**src/rtl/apb_req_arbiter.sv**
```systemverilog
// apb_req_arbiter
// ---------------------------------------------------------------------------
// Shares one APB3 bus between two independent requesters.
//
// Each requester raises a simple valid/done request. The arbiter picks one
// round-robin, runs the APB SETUP and ACCESS phases toward the slave, and
// returns the read data and error status with a one-cycle done pulse.
//
// Optional feature (compile-time macro APB_ARB_TIMEOUT_EN):
//   When defined, a watchdog aborts an ACCESS phase after TIMEOUT_CYC cycles
//   with PREADY low. The aborted transfer completes with rq_err=1 and
//   rq_rdata=0. When undefined, ACCESS waits for PREADY indefinitely.
//
// Parameters:
//   ADDR_W       APB address width
//   DATA_W       APB data width
//   TIMEOUT_CYC  ACCESS wait budget (used only with APB_ARB_TIMEOUT_EN)
//
// Ports:
//   PCLK, PRESETn   clock; asynchronous active-low reset
//   rq_valid[1:0]   request pending, per requester
//   rq_write[1:0]   1 = write, 0 = read, per requester
//   rq_addr[i]      request address, per requester
//   rq_wdata[i]     write data, per requester
//   rq_done[1:0]    one-cycle completion pulse, per requester
//   rq_rdata        read data of the completed transfer (0 for writes)
//   rq_err          PSLVERR (or timeout) of the completed transfer
//   PSEL, PENABLE, PWRITE, PADDR, PWDATA   APB master outputs (registered)
//   PRDATA, PREADY, PSLVERR                APB slave responses
// ---------------------------------------------------------------------------
module apb_req_arbiter #(
  parameter int ADDR_W      = 32,
  parameter int DATA_W      = 32,
  parameter int TIMEOUT_CYC = 16
) (
  input  logic                   PCLK,
  input  logic                   PRESETn,
  input  logic [1:0]             rq_valid,
  input  logic [1:0]             rq_write,
  input  logic [1:0][ADDR_W-1:0] rq_addr,
  input  logic [1:0][DATA_W-1:0] rq_wdata,
  output logic [1:0]             rq_done,
  output logic [DATA_W-1:0]      rq_rdata,
  output logic                   rq_err,
  output logic                   PSEL,
  output logic                   PENABLE,
  output logic                   PWRITE,
  output logic [ADDR_W-1:0]      PADDR,
  output logic [DATA_W-1:0]      PWDATA,
  input  logic [DATA_W-1:0]      PRDATA,
  input  logic                   PREADY,
  input  logic                   PSLVERR
);

  typedef enum logic [1:0] {
    ST_IDLE   = 2'd0,
    ST_SETUP  = 2'd1,
    ST_ACCESS = 2'd2
  } state_t;

  // A zero wait budget would abort every transfer on its first ACCESS
  // cycle; this guard block documents that TIMEOUT_CYC must be at least 1.
  if (TIMEOUT_CYC < 1) begin : g_timeout_cfg_invalid
  end

  state_t              state_q,   state_d;
  logic                last_q,    last_d;     // requester granted most recently
  logic                gnt_q,     gnt_d;      // requester owning the bus now
  logic                psel_q,    psel_d;
  logic                penable_q, penable_d;
  logic                pwrite_q,  pwrite_d;
  logic [ADDR_W-1:0]   paddr_q,   paddr_d;
  logic [DATA_W-1:0]   pwdata_q,  pwdata_d;
  logic [1:0]          done_q,    done_d;
  logic [DATA_W-1:0]   rdata_q,   rdata_d;
  logic                err_q,     err_d;

  logic [1:0]          eligible;
  logic                pick;

`ifdef APB_ARB_TIMEOUT_EN
  localparam int CNT_W = $clog2(TIMEOUT_CYC + 1);
  localparam logic [CNT_W-1:0] TMO_LAST = CNT_W'(TIMEOUT_CYC - 1);
  logic [CNT_W-1:0]    tmo_cnt_q, tmo_cnt_d;
`endif

  // A requester whose done pulse is showing has not yet had a chance to
  // drop its valid, so it is masked for that one cycle.
  assign eligible = rq_valid & ~done_q;
  // Tie goes to whoever did not win last time; otherwise the lone requester.
  assign pick     = (eligible == 2'b11) ? ~last_q : eligible[1];

  always_comb begin
    state_d   = state_q;
    last_d    = last_q;
    gnt_d     = gnt_q;
    psel_d    = psel_q;
    penable_d = penable_q;
    pwrite_d  = pwrite_q;
    paddr_d   = paddr_q;
    pwdata_d  = pwdata_q;
    done_d    = 2'b00;        // done is a single-cycle pulse
    rdata_d   = rdata_q;
    err_d     = err_q;
`ifdef APB_ARB_TIMEOUT_EN
    tmo_cnt_d = tmo_cnt_q;
`endif

    unique case (state_q)
      ST_IDLE: begin
        if (|eligible) begin
          gnt_d    = pick;
          last_d   = pick;
          pwrite_d = rq_write[pick];
          paddr_d  = rq_addr[pick];
          pwdata_d = rq_wdata[pick];
          psel_d   = 1'b1;
          state_d  = ST_SETUP;
        end
      end

      ST_SETUP: begin
        penable_d = 1'b1;
        state_d   = ST_ACCESS;
`ifdef APB_ARB_TIMEOUT_EN
        tmo_cnt_d = '0;
`endif
      end

      ST_ACCESS: begin
        if (PREADY) begin
          done_d[gnt_q] = 1'b1;
          err_d         = PSLVERR;
          rdata_d       = pwrite_q ? '0 : PRDATA;
          psel_d        = 1'b0;
          penable_d     = 1'b0;
          state_d       = ST_IDLE;
        end
`ifdef APB_ARB_TIMEOUT_EN
        // This cycle would be the TIMEOUT_CYC-th with PREADY low: give up.
        else if (tmo_cnt_q == TMO_LAST) begin
          done_d[gnt_q] = 1'b1;
          err_d         = 1'b1;
          rdata_d       = '0;
          psel_d        = 1'b0;
          penable_d     = 1'b0;
          state_d       = ST_IDLE;
        end else begin
          tmo_cnt_d = tmo_cnt_q + 1'b1;
        end
`endif
      end

      default: begin
        psel_d    = 1'b0;
        penable_d = 1'b0;
        state_d   = ST_IDLE;
      end
    endcase
  end

  always_ff @(posedge PCLK or negedge PRESETn) begin
    if (!PRESETn) begin
      state_q   <= ST_IDLE;
      last_q    <= 1'b1;      // requester 0 wins the first tie
      gnt_q     <= 1'b0;
      psel_q    <= 1'b0;
      penable_q <= 1'b0;
      pwrite_q  <= 1'b0;
      paddr_q   <= '0;
      pwdata_q  <= '0;
      done_q    <= 2'b00;
      rdata_q   <= '0;
      err_q     <= 1'b0;
`ifdef APB_ARB_TIMEOUT_EN
      tmo_cnt_q <= '0;
`endif
    end else begin
      state_q   <= state_d;
      last_q    <= last_d;
      gnt_q     <= gnt_d;
      psel_q    <= psel_d;
      penable_q <= penable_d;
      pwrite_q  <= pwrite_d;
      paddr_q   <= paddr_d;
      pwdata_q  <= pwdata_d;
      done_q    <= done_d;
      rdata_q   <= rdata_d;
      err_q     <= err_d;
`ifdef APB_ARB_TIMEOUT_EN
      tmo_cnt_q <= tmo_cnt_d;
`endif
    end
  end

  assign PSEL     = psel_q;
  assign PENABLE  = penable_q;
  assign PWRITE   = pwrite_q;
  assign PADDR    = paddr_q;
  assign PWDATA   = pwdata_q;
  assign rq_done  = done_q;
  assign rq_rdata = rdata_q;
  assign rq_err   = err_q;

endmodule

```
**config.mk**
```make
export PLATFORM = asap7
export DESIGN_NAME = apb_req_arbiter
export DESIGN_NICKNAME = d
export VERILOG_FILES = /design/src/rtl/apb_req_arbiter.sv
export SDC_FILE = /design/constraint.sdc
export NUM_CORES = 1
export LEC_CHECK = 0
export ABC_AREA = 1
export BUFFER_PORTS_ARGS = -buffer_cell BUFx2_ASAP7_75t_R
export CAP_MARGIN = 0
export CORE_AREA = 1 1 14.8 15
export CORNER = TC
export DETAILED_ROUTE_END_ITERATION = 8
export DIE_AREA = 0 0 15.8 16
export PLACE_DENSITY = 0.79
export SLEW_MARGIN = 5
export SYNTH_ARGS = -nofsm -noshare
export SYNTH_HDL_FRONTEND = slang
export SYNTH_SLANG_ARGS = --single-unit
```
**constraint.sdc**
```tcl
# times in ps, capacitances in fF
create_clock -name PCLK -period 230 [get_ports PCLK]
set_clock_uncertainty 5 [all_clocks]
set_input_delay 46 -clock PCLK [delete_from_list [all_inputs] [get_ports PCLK]]
set_output_delay 46 -clock PCLK [all_outputs]
set_load 5 [all_outputs]
```
==> impl_summary.txt <==
----------------------------------------------------
[Status]
  Run status ... finished, violations left
  Violations in the final reports ... negative setup slack

[Layout]
  Final cell utilization of the core ... between 70% and 80%
  Summed area of non-filler cells in the final layout ... 147 sq um
  Number of inserted diodes ... 0
  Ratio of cells with drive above 1 in the final layout ... about 53%
  Synthesis-to-finish area growth ... 70.3%
  Layout net count ... around 1,500

[Worst setup path]
  Top fanout value on the critical path ... 15
  Data arrival time at the worst-slack endpoint ... ~290 ps
  Crit path launch type ... flip-flop
  WP data required ... about 280 ps
  Kind of critical path ... reg2reg
  Endpoint type of the worst setup path ... flip-flop

[Die]
  Core ar. ... about 190 sq um
  Row count ... 51
  Overall die width ... approximately 16 um
  Die footprint ... 253 sq um
  Initial core utilization ... between 40% and 50%
  Boundary pin count ... 270
  Die Ht ... 16 um

[Pwr]
  Static leakage ... 116 nW
  Tot Pwr ... between 4 and 5 mW
  Clk pwr share ... ~7%
  Internal power consumption ... 2.44 mW
  Fraction of power spent switching nets ... about 45%
  Peak ir drop on the vdd network ... about 8800 uV
  PwrDens ... approximately 30,000 nW/um^2
  Logic pwr share ... between 60% and 70%
  Net switching power figure ... roughly 2.0 mW
  Sequential fraction of design power ... 23.6%

[Logic synthesis]
  Most instantiated cells after synthesis ... OAI21x1_ASAP7_75t_R, INVx1_ASAP7_75t_R, DFFASRHQNx1_ASAP7_75t_R
  Post-synth design cell area ... between 80 and 90 sq um
  Cell variety after synth ... 16
  Number of standard cells after synthesis ... roughly 640
  Ys flop type ... DFFASRHQNx1_ASAP7_75t_R
  Cells taking the most area after synthesis ... DFFASRHQNx1_ASAP7_75t_R, OAI21x1_ASAP7_75t_R, NOR2x1_ASAP7_75t_R
  Fraction of registers with async set or reset after synthesis ... between 90% and 100%
  Cell accounting for the most synthesized area ... DFFASRHQNx1_ASAP7_75t_R
  Post-synthesis area per instance ... 0.135 sq um
  Ys Warns ... 1
  Most frequent cell after synthesis ... OAI21x1_ASAP7_75t_R
  Sequential share of the synthesized area ... between 40% and 50%
  Portion of synthesized cell area occupied by the leading cell type ... between 40 and 50%
  Yosys reg bits ... between 100 and 150

[GRT]
  GRT Util Overall ... a little under an eighth
  Global-route wire length before repair ... 3700 um
  Maximum number of pins on one net before global-route repair ... 54
  Vias in the first global route ... ~7,600
  Total congestion overflow after global routing ... 0

[STA]
  Worst setup slack after layout ... -13.8 ps
  Fmax ... just over 4 GHz
  Setup-violating endpoint count in the final report ... between 70 and 80
  Unrepaired setup endpoints after global routing ... true
  Final min period ... 244 ps
  Final period util ... 106%
  Final-layout setup total negative slack ... -567 ps
  Fin Hold WS ... ~2.4 ps
  Number of hold violations in the final report ... 0
  Final max-slew violation count ... 0
  Worst max-slew margin expressed relative to the limit ... about 65%
  Worst Tran Pin Value ... ~110 ps

[CTS]
  Number of sinks handled by clock tree synthesis ... 106
  Number of buffers created by CTS ... 9
  CTS clk-pin slew, worst paths ... 35 ps
  Maximum clock path buffer count ... 2
  CTS root buf ... BUFx4_ASAP7_75t_R
  Worst skew pair latency ... slightly below 70 ps
  Clock tree from TritonCTS ... done
  H-tree depth reported by CTS ... 3

[Route]
  Drt via density ... roughly 6
  Drt drc ... 0
  Antenna viol nets, final ... 0
  Wirelength per Cell ... between 1.5 and 2 um
  Vias ... 8,359
  1st-iter DRT viols ... 115
  Routed wire length ... 2760 um
  Number of iterations in the first detailed-routing pass ... 4

[Job]
  Max_cap viols ... 0

[Placement]
  Standard cell area after detailed placement ... about 110 sq um
  Port bufs ... approximately 270
  Weighted congestion reported at the end of routability-driven placement ... between 0.5 and 0.6
  Placed wire-length estimate after detailed placement ... between 1500 and 2000 um

[Min path]
  Hold crit path type ... in2reg

----------------------------------------------------
-- power by group through the flow --
stage          combinational (mW)  clock [mW]  sequential [mW]
2_1_floorplan                1.73           0             1.05
3_3_place_gp                 2.20           0             1.05
3_5_place_dp                 2.21           0             1.06
4_1_cts                      2.52       0.300             1.02
5_1_grt                      3.19       0.316             1.06
6_report                     3.09       0.301             1.05
-- per-stage QoR --
stage / setup slack, ps / cells
2_1_floorplan: -3.79 / 740
4_1_cts: -12.8 / 1299
3_3_place_gp: -3.67 / 1104
3_5_place_dp: -7.56 / 1104
6_report: -13.8 / 1392
5_1_grt: -23.3 / 1392
-- per-layer routing --
layer  share of wire [%]  track usage [%]  vias to the layer above  wire [um]
M4                    13             4.04                      182        363
M1                     -                -                     3126          -
M7                     0                0                        -          0
M3                    52             23.8                      725       1440
M2                    28             22.6                     4326        763
M5                   6.7             5.28                        0        184
M6                     0                0                        0          0
-- worst paths after layout --
path	startpoint	to	slack, ps	depth (start not counted)
max	rq_done[0]$_DFF_PN0_	PWDATA[1]$_DFFE_PN0P_	-14	7
min	rq_wdata[47]	PWDATA[15]$_DFFE_PN0P_	2	4
max reg2reg	rq_done[0]$_DFF_PN0_	PWDATA[1]$_DFFE_PN0P_	-14	7
min reg2reg	gnt_q$_DFFE_PN0P_	gnt_q$_DFFE_PN0P_	55	1
max in group asynchronous	PRESETn	last_q$_DFFE_PN1P_	132	4
min in group asynchronous	PRESETn	state_q[1]$_DFFE_PN0P_	19	4
-- cell families after synthesis --
| family | count (synthesis) | synth area share (%) |
|---|---|---|
| and+or+nand+nor | 208 | 21.2 |
| AOI/OAI and AO/OA | 172 | 22.2 |
| buffers and inverters | 148 | 9.85 |
| DFF | 106 | 46.7 |
| other | 1 | 0.0508 |
-- critical path, cell delays in order, from the launching register on --
cell	delay [ps]
DFFASRHQNx1_ASAP7_75t_R	70
BUFx3_ASAP7_75t_R	26
AND2x2_ASAP7_75t_R	21
AOI21x1_ASAP7_75t_R	17
BUFx6f_ASAP7_75t_R	26
BUFx12f_ASAP7_75t_R	22
OAI21x1_ASAP7_75t_R	16
OAI21x1_ASAP7_75t_R	15
-- placed cells by master (no fill, tap or decap) --
cell type / n
BUFx2_ASAP7_75t_R: 327
BUFx3_ASAP7_75t_R: 169
OAI21x1_ASAP7_75t_R: 136
DFFASRHQNx1_ASAP7_75t_R: 106
TIEHIx1_ASAP7_75t_R: 106
NOR2x1_ASAP7_75t_R: 92
INVx1_ASAP7_75t_R: 69
NAND2x1_ASAP7_75t_R: 56
INVx2_ASAP7_75t_R: 38
AND2x2_ASAP7_75t_R: 35
BUFx6f_ASAP7_75t_R: 35
AO21x1_ASAP7_75t_R: 34
BUFx12f_ASAP7_75t_R: 19
NAND2x2_ASAP7_75t_R: 17
BUFx4f_ASAP7_75t_R: 17
BUFx4_ASAP7_75t_R: 9
NOR2x2_ASAP7_75t_R: 7
INVx4_ASAP7_75t_R: 3
BUFx10_ASAP7_75t_R: 3
AOI21x1_ASAP7_75t_R: 2
INVx6_ASAP7_75t_R: 2
BUFx16f_ASAP7_75t_R: 2
AND3x4_ASAP7_75t_R: 1
INVx8_ASAP7_75t_R: 1
INVx3_ASAP7_75t_R: 1
CKINVDCx5p33_ASAP7_75t_R: 1
CKINVDCx6p67_ASAP7_75t_R: 1
BUFx24_ASAP7_75t_R: 1
-- cell type report --
cell class | instances | area, sq um
Inverter | 108 | 5.35
Clock inverter | 7 | 1.15
Clock buffer | 9 | 0.919
Timing Repair Buffer | 573 | 52.4
Fill cell | 800 | 43.1
Multi-Input combinational cell | 380 | 38.8
Tie cell | 106 | 4.64
Sequential cell | 106 | 40.2
Timing Repair inverter | 1 | 0.117
Tap cell | 102 | 2.97
-- state kept, by name (all words and copies together) (netlist names) --
register	flops
PADDR	32
PENABLE	1
PSEL	1
PWDATA	32
PWRITE	1
gnt_q	1
last_q	1
rq_done	2
rq_err	1
rq_rdata	32
state_q	2
-- timing repair --
| action | 4_1_cts | 5_1_grt |
|---|---|---|
| endpoints found under the setup margin | 178 | 199 |
| setup buffers | 37 | 59 |
| gates cloned | 3 | 13 |
| gates resized for setup | 99 | 179 |
| pin swaps | 0 | 20 |
| hold endpoints to repair | 88 | 28 |
| hold buffers | 139 | 21 |
Note: power is estimated with default switching activity, not from simulation.
